### src/rtl/time_chain_pkg.sv
// Shared constants for the HH:MM:SS counter-chain sequencer: digit indices, digit limits, mode codes.
package time_chain_pkg;

    localparam int unsigned NUM_DIGITS = 6;

    localparam int unsigned IDX_SECU = 0;
    localparam int unsigned IDX_SECT = 1;
    localparam int unsigned IDX_MINU = 2;
    localparam int unsigned IDX_MINT = 3;
    localparam int unsigned IDX_HRU  = 4;
    localparam int unsigned IDX_HRT  = 5;

    localparam int unsigned SEC_TENS_MAX = 5;
    localparam int unsigned UNITS_MAX    = 9;
    localparam int unsigned HR_TENS_TOP  = 2;
    localparam int unsigned HR_UNITS_TOP = 3;

    localparam int unsigned BUSY_W      = 2;
    localparam int unsigned BUSY_CYCLES = 2;

    localparam logic [1:0] MODE_RUN     = 2'b00;
    localparam logic [1:0] MODE_SET_HR  = 2'b01;
    localparam logic [1:0] MODE_SET_MIN = 2'b10;

    typedef enum logic [1:0] {
        ST_RUN     = MODE_RUN,
        ST_SET_HR  = MODE_SET_HR,
        ST_SET_MIN = MODE_SET_MIN
    } mode_e;

endpackage

### src/rtl/tc_carry_calc.sv
// Combinational strobe vectors for a run tick, an hour increment and a minute increment.
module tc_carry_calc
    import time_chain_pkg::*;
(
    input  logic [3:0]            SecU,
    input  logic [2:0]            SecT,
    input  logic [3:0]            MinU,
    input  logic [2:0]            MinT,
    input  logic [3:0]            HrU,
    input  logic [1:0]            HrT,
    output logic [NUM_DIGITS-1:0] run_en_c,
    output logic [NUM_DIGITS-1:0] run_ld_c,
    output logic [NUM_DIGITS-1:0] hr_en_c,
    output logic [NUM_DIGITS-1:0] hr_ld_c,
    output logic [NUM_DIGITS-1:0] min_en_c
);

    logic sec_u_last;
    logic sec_t_last;
    logic min_u_last;
    logic min_t_last;
    logic hr_u_last;
    logic hr_day_end;

    // Digits are widened to the constant width so no digit bit is ever dropped.
    assign sec_u_last = (32'(SecU) == UNITS_MAX);
    assign sec_t_last = (32'(SecT) == SEC_TENS_MAX);
    assign min_u_last = (32'(MinU) == UNITS_MAX);
    assign min_t_last = (32'(MinT) == SEC_TENS_MAX);
    assign hr_u_last  = (32'(HrU) == UNITS_MAX);
    assign hr_day_end = (32'(HrT) == HR_TENS_TOP) && (32'(HrU) == HR_UNITS_TOP);

    always_comb begin
        run_en_c = '0;
        run_ld_c = '0;
        hr_en_c  = '0;
        hr_ld_c  = '0;
        min_en_c = '0;

        // Ripple carry for a one-second tick, with the 23:59:59 wrap as clear.
        run_en_c[IDX_SECU] = 1'b1;
        run_en_c[IDX_SECT] = sec_u_last;
        run_en_c[IDX_MINU] = run_en_c[IDX_SECT] & sec_t_last;
        run_en_c[IDX_MINT] = run_en_c[IDX_MINU] & min_u_last;
        run_en_c[IDX_HRU]  = run_en_c[IDX_MINT] & min_t_last;
        run_en_c[IDX_HRT]  = run_en_c[IDX_HRU] & (hr_u_last | hr_day_end);
        run_ld_c[IDX_HRU]  = run_en_c[IDX_HRU] & hr_day_end;
        run_ld_c[IDX_HRT]  = run_en_c[IDX_HRU] & hr_day_end;

        hr_en_c[IDX_HRU] = 1'b1;
        hr_en_c[IDX_HRT] = hr_day_end | hr_u_last;
        hr_ld_c[IDX_HRU] = hr_day_end;
        hr_ld_c[IDX_HRT] = hr_day_end;

        min_en_c[IDX_MINU] = 1'b1;
        min_en_c[IDX_MINT] = min_u_last;
    end

endmodule

### src/rtl/time_chain_ctrl.sv
// Mode FSM and registered Enable/LD strobe generation for the alarm-clock digit chain.
module time_chain_ctrl
    import time_chain_pkg::*;
(
    input  logic                  Clk,
    input  logic                  Clr,
    input  logic                  Tick1Hz,
    input  logic                  BtnMode,
    input  logic                  BtnInc,
    input  logic [3:0]            SecU,
    input  logic [2:0]            SecT,
    input  logic [3:0]            MinU,
    input  logic [2:0]            MinT,
    input  logic [3:0]            HrU,
    input  logic [1:0]            HrT,
    output logic [NUM_DIGITS-1:0] EN,
    output logic [NUM_DIGITS-1:0] LD,
    output logic [1:0]            Mode,
    output logic                  Blink,
    output logic                  Busy
);

    mode_e                  state_q, state_d;
    logic [NUM_DIGITS-1:0]  en_d, ld_d;
    logic                   blink_d;
    logic [BUSY_W-1:0]      busy_cnt_q, busy_cnt_d;
    logic                   tick_ok;
    logic                   inc_ok;
    logic [NUM_DIGITS-1:0]  run_en_c, run_ld_c, hr_en_c, hr_ld_c, min_en_c;

    tc_carry_calc u_carry (
        .SecU     (SecU),
        .SecT     (SecT),
        .MinU     (MinU),
        .MinT     (MinT),
        .HrU      (HrU),
        .HrT      (HrT),
        .run_en_c (run_en_c),
        .run_ld_c (run_ld_c),
        .hr_en_c  (hr_en_c),
        .hr_ld_c  (hr_ld_c),
        .min_en_c (min_en_c)
    );

    // Tick and increment are ignored while the chain settles; a mode press swallows an increment.
    assign tick_ok = Tick1Hz & ~Busy;
    assign inc_ok  = BtnInc & ~Busy & ~BtnMode;
    assign Mode    = 2'(state_q);

    always_ff @(posedge Clk or negedge Clr) begin
        if (!Clr) begin
            state_q    <= ST_RUN;
            EN         <= '0;
            LD         <= '0;
            Blink      <= 1'b0;
            Busy       <= 1'b0;
            busy_cnt_q <= '0;
        end else begin
            state_q    <= state_d;
            EN         <= en_d;
            LD         <= ld_d;
            Blink      <= blink_d;
            Busy       <= (busy_cnt_d != '0);
            busy_cnt_q <= busy_cnt_d;
        end
    end

    always_comb begin
        state_d    = state_q;
        en_d       = '0;
        ld_d       = '0;
        blink_d    = Blink;
        busy_cnt_d = (busy_cnt_q == '0) ? '0 : busy_cnt_q - BUSY_W'(1);

        unique case (state_q)
            ST_RUN: begin
                if (tick_ok) begin
                    en_d       = run_en_c;
                    ld_d       = run_ld_c;
                    busy_cnt_d = BUSY_W'(BUSY_CYCLES);
                end
                if (BtnMode) state_d = ST_SET_HR;
            end
            ST_SET_HR: begin
                if (tick_ok) blink_d = ~Blink;
                if (inc_ok) begin
                    en_d       = hr_en_c;
                    ld_d       = hr_ld_c;
                    busy_cnt_d = BUSY_W'(BUSY_CYCLES);
                end
                if (BtnMode) state_d = ST_SET_MIN;
            end
            ST_SET_MIN: begin
                if (tick_ok) blink_d = ~Blink;
                if (inc_ok) begin
                    en_d       = min_en_c;
                    busy_cnt_d = BUSY_W'(BUSY_CYCLES);
                end
                // Leaving time-set clears seconds so the clock restarts on a whole minute.
                if (BtnMode) begin
                    state_d              = ST_RUN;
                    en_d                 = '0;
                    ld_d                 = '0;
                    en_d[IDX_SECU]       = 1'b1;
                    en_d[IDX_SECT]       = 1'b1;
                    ld_d[IDX_SECU]       = 1'b1;
                    ld_d[IDX_SECT]       = 1'b1;
                    blink_d              = 1'b0;
                    busy_cnt_d           = BUSY_W'(BUSY_CYCLES);
                end
            end
            default: state_d = ST_RUN;
        endcase
    end

endmodule

### config.mk
export PLATFORM = asap7
export DESIGN_NAME = time_chain_ctrl
export DESIGN_NICKNAME = d
export VERILOG_FILES = /design/src/rtl/time_chain_pkg.sv /design/src/rtl/tc_carry_calc.sv /design/src/rtl/time_chain_ctrl.sv
export SDC_FILE = /design/constraint.sdc
export NUM_CORES = 1
export LEC_CHECK = 0
export ABC_AREA = 1
export BUFFER_PORTS_ARGS = -buffer_cell BUFx2_ASAP7_75t_R
export CAP_MARGIN = 20
export CORE_MARGIN = 1
export CORE_UTILIZATION = 54
export CORNER = BC
export CTS_CLUSTER_DIAMETER = 15
export DETAILED_ROUTE_END_ITERATION = 8
export PLACE_DENSITY_LB_ADDON = 0.1
export SYNTH_ARGS = -nofsm -noshare
export SYNTH_HDL_FRONTEND = slang
export SYNTH_HIERARCHICAL = 1
export SYNTH_MINIMUM_KEEP_SIZE = 0
export SYNTH_SLANG_ARGS = --single-unit
### constraint.sdc
# times in ps, capacitances in fF
create_clock -name Clk -period 190 [get_ports Clk]
set_clock_uncertainty 20 [all_clocks]
set_input_delay 28.5 -clock Clk [delete_from_list [all_inputs] [get_ports Clk]]
set_output_delay 28.5 -clock Clk [all_outputs]
set_load 2 [all_outputs]
# [After elaboration in Yosys (flattened, before gate mapping)]
# Index checks and enable logic that the tools add are counted.
[word_totals] register_bits=18 out_inout_bits=16 in_bits=25
[op_classes] eq_ne=12 bitwise=12 n_addsub=1 n_reduce_logical=6 mux=21
[ops] op="$pmux 6 s3" count=2
[ops] op="$mux 6" count=5
[ops] op="$mux 2" count=8
[ops] op="$eq 4x4->1 const B" count=3
[ops] op="$pmux 2 s3" count=2
[ops] op="$and 1x1->1" count=8
[ops] op="$eq 3x3->1 const B" count=2
[ops] op="$ne 2x2->1 const B" count=3
[ops] op="$eq 2x2->1 const B" count=2
[ops] op="$eq 4x2->1 const B" count=1
[ops] op="$logic_not 2->1" count=2
[ops] op="$mux 4" count=1
[ops] op="$reduce_bool 2->1" count=2
[ops] op="$not 1->1" count=3
[ops] op="$reduce_and 3->1" count=1
[ops] op="$eq 2x1->1 const B" count=1
[ops] op="$mux 1" count=2
[ops] op="$pmux 1 s2" count=1
[ops] op="$sub 2x1->2 const B" count=1
[ops] op="$logic_and 1x1->1" count=1
[ops] op="$or 1x1->1" count=1

# [Logic depth before layout (Yosys ltp)]
# Gate-level depths: netlist of the first run.
[logic_depth] depth_word=7 depth_mapped=7

# [Modules after synthesis]
# The synthesis of the first run kept the hierarchy.
[modules_own_cells] module="time_chain_ctrl" seq_area_each_um2=6.823 cells_each=115 instances=1 area_each_um2=15.761
[modules_own_cells] module="tc_carry_calc" seq_area_each_um2=0.000 cells_each=51 instances=1 area_each_um2=4.476

# [Least setup slack after synthesis of the first run]
# No wires, ideal clock.
[synth_path] path_type="register to register" startpoint="register state_q[0], in the netlist Mode[0]" endpoint="register EN[5]" path_slack_ps=22.0 t_arrival_ps=132.9 period_less_slack_ps=168.0 t_required_ps=154.9 stages_incl_launch_ff=6 cell_sequence="DFFASRHQNx1 INVx4 NAND2x2 NOR2x2 INVx3 OAI21x1"
[synth_between] elab_chain_len=2
[synth_rtl] element="start: declaration" line="time_chain_ctrl.sv:23" source="mode_e state_q, state_d;"
[synth_rtl] element="start signal: assignment" line="time_chain_ctrl.sv:59" source="state_q <= state_d;"
[synth_rtl] element="$eq 2x2->1 (tied with other cells)" line="time_chain_ctrl.sv:75" source="unique case (state_q)"
[synth_rtl] element="$pmux 6 s3 (*)" line="time_chain_ctrl.sv:75"
[synth_rtl] element="named net en_d[5]" line="time_chain_ctrl.sv:24" source="logic [NUM_DIGITS-1:0] en_d, ld_d;"
[synth_rtl] element="end signal: assignment" line="time_chain_ctrl.sv:60" source="EN <= en_d;"
[synth_rtl] element="end: declaration" line="time_chain_ctrl.sv:16" source="output logic [NUM_DIGITS-1:0] EN,"
# The timed path passes the listed nets; every way through them passes the cells marked *.
# A chain may end at the register's enable or synchronous reset.

# [Worst setup path in the final report of the first run]
[layout_path] startpoint="register state_q[1], in the netlist Mode[1]" endpoint="output port Mode[1]"
[layout_rtl] element="end: declaration" line="time_chain_ctrl.sv:18" source="output logic [1:0] Mode,"
# No word-level cell between the ends.

==> results.toml, run 1 <==
[status]
status = "finished clean"

[synth]
synthFlopType = "DFFASRHQNx1"
syn_area_um2 = 20.2
ys_seq_area_share_pct = 33.7
syn_area_per_cell_um2 = 0.122
synth_warnings = 33
ys_ff_latch = 18
synth_top_area_share_pct = 33.7
synth_top_cell_by_area = "DFFASRHQNx1"
netlist_top_cells_count = "INVx1, BUFx2, DFFASRHQNx1"
synth_most_common_cell = "INVx1"
synthCells = 166
async_flop_share_pct = 100
synth.area.top_cells = "DFFASRHQNx1, BUFx2, INVx1"
synth.distinct_cells = 28

[layout]
multi_input_comb_area_um2 = 9.37
nets = 249
area.sequential_um2 = 6.82
final_layout_size_suffix_gt1_share_pct = 34.1
fill_cells = 201
stdcell_area_um2 = 24.7
num_antenna_cells = 0
final_cell_count_no_fill = 267
synthToLayoutAreaGrowth_pct = 21.9

[worst_setup_path]
crit_family = "flip-flops"
slowest_stage = "DFFASRHQNx1"
cp.buffers_inverters = 2
arrival_ps = 136
slowest_delay_ps = 66
path_class = "reg -> out"
startpoint_type = "flip-flop"
path_cells = "INVx5 -> BUFx2"
crit_fanout = 5
worstSetupEndpointType = "output pin"
worst_ep_required_time_ps = 142

[drt]
routed_wl_um = 308
viasPerCell = 4.84
drc = 0
drt_first_pass_iters = 2
wire_per_inst_um = 1.15
drtIter0Drc = 13
maxUsedRoutingLayer = "M5"
dr_wl_m4_um = 31
wl_m2_um = 106
m3WireLength_um = 155
ant_nets = 0
vias = 1292

[global_route]
grt_pass1_wl_um = 559
grt-ovfl-total = 0
grt_usage_pct = 6.60
grt_pass1_vias = 1238
grt_max_degree = 19

[floorplan]
fp.dieW_um = 8.12
core_um2 = 35.9
die_area_um2 = 66.0
rows = 22
die_h_um = 8.12
start_util_pct = 56.3
io_pins = 41

[clock_network]
cts.sinks = 18
clkTransAtPathRegs_ps = 24
cts_root_buf = "BUFx2"
cts_max_level = 1
cts_tree = "done"
clk_latency_ps = 34
cts_setup_buffers = 0
cts_buffer_depth = 2
cts_made_buffers = 3

[timing]
worst_slew_pin_slew_ps = 62.3
hold_viol = 0
finalWorstSetupSlack_ps = 5.94
tns_ps = 0
slew_viol_final = 0
finalCriticalPeriod_ps = 184
rsz0062_at_grt = "false"
fmax_mhz = 5430
max_slew_margin_pct = 80.5
post-route-period-util_pct = 96.9
finalSetupViolCount = 0

[place]
port_buffers = 40
dpl-instance-area_um2 = 24.1
dp_hpwl_um = 276
place.gp.congestion = 0.530
place_ws_ps = 14.5
dp_cells = 260

[pwr]
irDropWorstVdd_uv = 9020
power.total_mw = 0.534
power_density_nw_per_um2 = 21600
leakagePower_nw = 11.8

[flow_run]
cap_violations = 0

[worst_hold_path]
hp-class = "in -> async"
==> metrics by stage <==
step,utilization (%),hold WS [ps]
detailed placement,67.0,16.4
global route,68.7,1.41
floorplan,-,-8.40
finish,68.7,0.221
global placement,67.0,15.9
CTS,68.7,0.767
==> state kept, by name (all words and copies together), names as in the netlist <==
register,flops
Blink,1
Busy,1
EN,6
LD,6
Mode,2
busy_cnt_q,2
==> power by group <==
| part | internal, mW | leakage, nW | switching, mW |
|---|---|---|---|
| Sequential | 0.149 | 1.90 | 0.0358 |
| Combinational | 0.105 | 9.66 | 0.153 |
| Clock | 0.0451 | 0.283 | 0.0457 |
| Total | 0.299 | 11.8 | 0.235 |
==> kinds of logic (layout without fill, tap and decap cells) <==
group,count (synthesis),after routing,synth area share [%]
flops,18,18,33.7
buf+inv,65,88,19.3
compound gates,27,27,16.4
simple gates,52,52,29.2
other cells,3,37,0.648
xor+xnor,1,1,0.793
==> repair_timing <==
item | in CTS | in global routing
hold buffers | 3 | 0
endpoints found under the hold margin | 20 | 0
resized for setup | 0 | 0
==> final timing paths <==
| kind | from | to | cells after the start | slack, ps |
|---|---|---|---|---|
| min reg2reg | busy_cnt_q[1]$_DFF_PN0_ | Busy$_DFF_PN0_ | 3 | 32 |
| max reg2reg | Busy$_DFF_PN0_ | EN[0]$_DFF_PN0_ | 5 | 13 |
| max | Mode[1]$_DFFE_PN0P_ | Mode[1] | 2 | 6 |
| min in group Clk | BtnInc | busy_cnt_q[0]$_DFF_PN0_ | 4 | 4 |
| max in group asynchronous | Clr | EN[3]$_DFF_PN0_ | 3 | 135 |
| min | Clr | Blink$_DFFE_PN0P_ | 3 | 0.2 |
==> area by class of cell <==
cell class | instances | area share [%]
clock buffer | 4 | 1.60
inverter | 39 | 7.56
multi-input combinational | 80 | 38.0
sequential | 18 | 27.7
tap | 44 | 5.20
tie | 37 | 6.56
timing repair buffer | 45 | 13.4
==> layout by cell type (no fill, tap or decap), types with 2 or more instances in the layout <==
cell type and count:
AND2x2 3, AND3x1 3, AO21x1 2, AO22x2 4, AOI21x1 7, AOI22x1 4, BUFx2 46, BUFx3 2
DFFASRHQNx1 18, INVx1 35, INVx3 2, NAND2x1 16, NAND2x2 5, NAND3x1 2, NAND3x2 2, NOR2x1 13
NOR2x2 4, OAI21x1 9, TIEHIx1 21, TIELOx1 16
==> per-layer routing <==
| layer | GRT usage [%] | vias to the layer above |
|---|---|---|
| M7 | 0 | - |
| M2 | 13.5 | 668 |
| M3 | 12.8 | 63 |
| M6 | 0 | 0 |
| M1 | - | 548 |
| M5 | 3.28 | 0 |
| M4 | 2.93 | 13 |
==> tightest hold or removal path, delay by kind of cell <==
| family | cells | cell delay, ps |
|---|---|---|
| buf+inv | 3 | 52 |
Power figures use the tool's default switching activity.
==> run 2, diff against run 1 <==
--- a/config.mk
+++ b/config.mk
@@ -5,15 +5,15 @@
 export SDC_FILE = /design/constraint.sdc
 export NUM_CORES = 1
 export LEC_CHECK = 0
-export ABC_AREA = 1
 export BUFFER_PORTS_ARGS = -buffer_cell BUFx2_ASAP7_75t_R
 export CAP_MARGIN = 20
 export CORE_MARGIN = 1
-export CORE_UTILIZATION = 54
+export CORE_UTILIZATION = 52
 export CORNER = BC
 export CTS_CLUSTER_DIAMETER = 15
 export DETAILED_ROUTE_END_ITERATION = 8
 export PLACE_DENSITY_LB_ADDON = 0.1
+export SETUP_SLACK_MARGIN = 30.0
 export SYNTH_ARGS = -nofsm -noshare
 export SYNTH_HDL_FRONTEND = slang
 export SYNTH_HIERARCHICAL = 1
==> results.toml, run 2 <==
[worst_setup_path]
path_class = "reg -> out"
worstSetupEndpointType = "output pin"
regToRegSetupSlack_ps = 16
startpoint_type = "flip-flop"
arrival_ps = 126
endpoint = "Mode[0]"
r2r_cells = 4
crit_start = "Mode[0]$_DFFE_PN0P_"
reg2reg_from = "Mode[0]$_DFFE_PN0P_"
regToRegEndpoint = "EN[2]$_DFF_PN0_"
crit_fanout = 4
worst_ep_required_time_ps = 142

[floorplan]
die_area_um2 = 58.8
die_h_um = 7.67
fp.dieW_um = 7.67
core_um2 = 30.3
start_util_pct = 55.1
rows = 20
io_pins = 41

[layout]
reg_top3 = "EN: 6 flops, LD: 6 flops"
final_layout_size_suffix_gt1_share_pct = 47.7
nets = 221
synthToLayoutAreaGrowth_pct = 34.1
area.sequential_um2 = 6.82
num_antenna_cells = 0
final_common_cell = "BUFx2"
fill_cells = 159
multi_input_comb_area_um2 = 6.60
mostFrequentLayoutCells = "BUFx2, INVx1, TIEHIx1"

[synth]
synth.area.top_cells = "DFFASRHQNx1, BUFx2, AO222x2"
synthFlopType = "DFFASRHQNx1"
synthCells = 128
syn_area_per_cell_um2 = 0.131
async_flop_share_pct = 100
synth.distinct_cells = 30
ys_seq_area_share_pct = 40.8
synth_top_cell_by_area = "DFFASRHQNx1"
netlist_top_cells_count = "BUFx2, INVx1, DFFASRHQNx1"
synth_top_area_share_pct = 40.8
synth_most_common_cell = "BUFx2"
syn_area_um2 = 16.7
ys_ff_latch = 18
synth_warnings = 33

[global_route]
grt_pass1_wl_um = 519
grt-ovfl-total = 0
grt_max_degree = 19
grt_pass1_vias = 1254
grt_usage_pct = 6.77

[clock_network]
clk_latency_ps = 33
cts_buffer_depth = 2
clkTransAtPathRegs_ps = 23
cts_max_level = 1
cts_root_buf = "BUFx2"
cts_made_buffers = 3
cts.sinks = 18
cts_tree = "done"

[drt]
ant_nets = 0
drt_first_pass_iters = 4
vias = 1220
drc = 0
wire_per_inst_um = 1.28
drtIter0Drc = 25
routed_wl_um = 300
viasPerCell = 5.19

[place]
place.gp.congestion = 0.489
port_buffers = 40
dp_hpwl_um = 237

[timing]
rsz0062_at_grt = "true"
finalSetupViolCount = 0
worst_slew_pin_slew_ps = 56.6
hold_viol = 0
finalCriticalPeriod_ps = 174
slew_viol_final = 0
fmax_mhz = 5730
tns_ps = 0
hold_ws_ps = 1.84
post-route-period-util_pct = 91.8
max_slew_margin_pct = 82.3

[pwr]
leakagePower_nw = 10.9
irDropWorstVdd_uv = 12500
power_density_nw_per_um2 = 29400

[worst_hold_path]
hp-class = "in -> async"

[flow_run]
cap_violations = 0

[status]
status = "finished clean"
==> run 2: cell types whose count changed after synthesis, moves of 5 or more <==
cell	delta
AND4x1	+5
AO222x2	+6
AOI21x1	-6
INVx1	-11
NAND2x1	-14
NAND2x2	-5
NOR2x1	-10
OAI21x1	-9
==> run 2: critical path, cell delays in order, from the launching register on <==
cell and delay [ps]:
DFFASRHQNx1 56, INVx2 10, BUFx3 15, BUFx6f 12
==> run 2: final cells by class <==
cell class                 count  share of cell area (%)
clock buffer                   4                    1.76
inverter                      26                    5.47
multi-input combinational     53                    29.5
sequential                    18                    30.4
tap                           40                    5.20
tie                           37                    7.22
timing repair buffer          57                    20.4
==> run 2: report_power, final <==
| part | switching, mW | internal, mW |
|---|---|---|
| Clock | 0.0453 | 0.0451 |
| Sequential | 0.0240 | 0.170 |
| Combinational | 0.166 | 0.207 |
==> run 2: timing repair <==
item,4_1_cts,5_1_grt
gates resized for setup,9,2
hold endpoints to repair,19,0
hold buffers,3,0
setup endpoints to repair,16,15
setup buffers,7,1
pin swaps,3,3
==> run 2: worst min path at each step <==
| stage | to | slack, ps | depth (start not counted) | start |
|---|---|---|---|---|
| detailed placement | Blink$_DFFE_PN0P_ | 17 | 1 | Clr |
| floorplan | Blink$_DFFE_PN0P_ | -8 | 0 | Clr |
| global route | Blink$_DFFE_PN0P_ | 2 | 3 | Tick1Hz |
| global placement | Blink$_DFFE_PN0P_ | 16 | 1 | Clr |
| finish | EN[1]$_DFF_PN0_ | 2 | 3 | Clr |
| CTS | Blink$_DFFE_PN0P_ | 3 | 3 | Tick1Hz |
==> run 2: per-stage QoR <==
stage / instance area (µm²) / setup WS [ps] / cells / power [mW] / utilization [%]
2_1_floorplan: 18.4 / 15.1 / 162 / 0.442 / -
3_3_place_gp: 20.8 / 13.8 / 220 / 0.499 / 68.5
3_5_place_dp: 20.8 / 12.6 / 220 / 0.504 / 68.5
4_1_cts: 22.2 / 16.5 / 234 / 0.647 / 73.4
5_1_grt: 22.4 / 10.6 / 235 / 0.682 / 73.9
6_report: 22.4 / 15.6 / 235 / 0.658 / 73.9
==> run 2: logic make-up after synthesis <==
family	count (synthesis)	share of synthesized area, %
simple gates	31	20.1
other cells	3	0.785
compound gates	21	17.2
buf+inv	54	20.2
flops	18	40.8
xor+xnor	1	0.960
==> run 2: routing by layer <==
| metal | routed length (µm) | global-route usage, % | vias to the layer above |
|---|---|---|---|
| M7 | 0 | 0 | - |
| M6 | 0 | 0 | 0 |
| M5 | 18 | 2.67 | 0 |
| M4 | 36 | 3.89 | 21 |
| M3 | 151 | 14.7 | 73 |
| M2 | 94 | 11.8 | 623 |
| M1 | - | - | 503 |
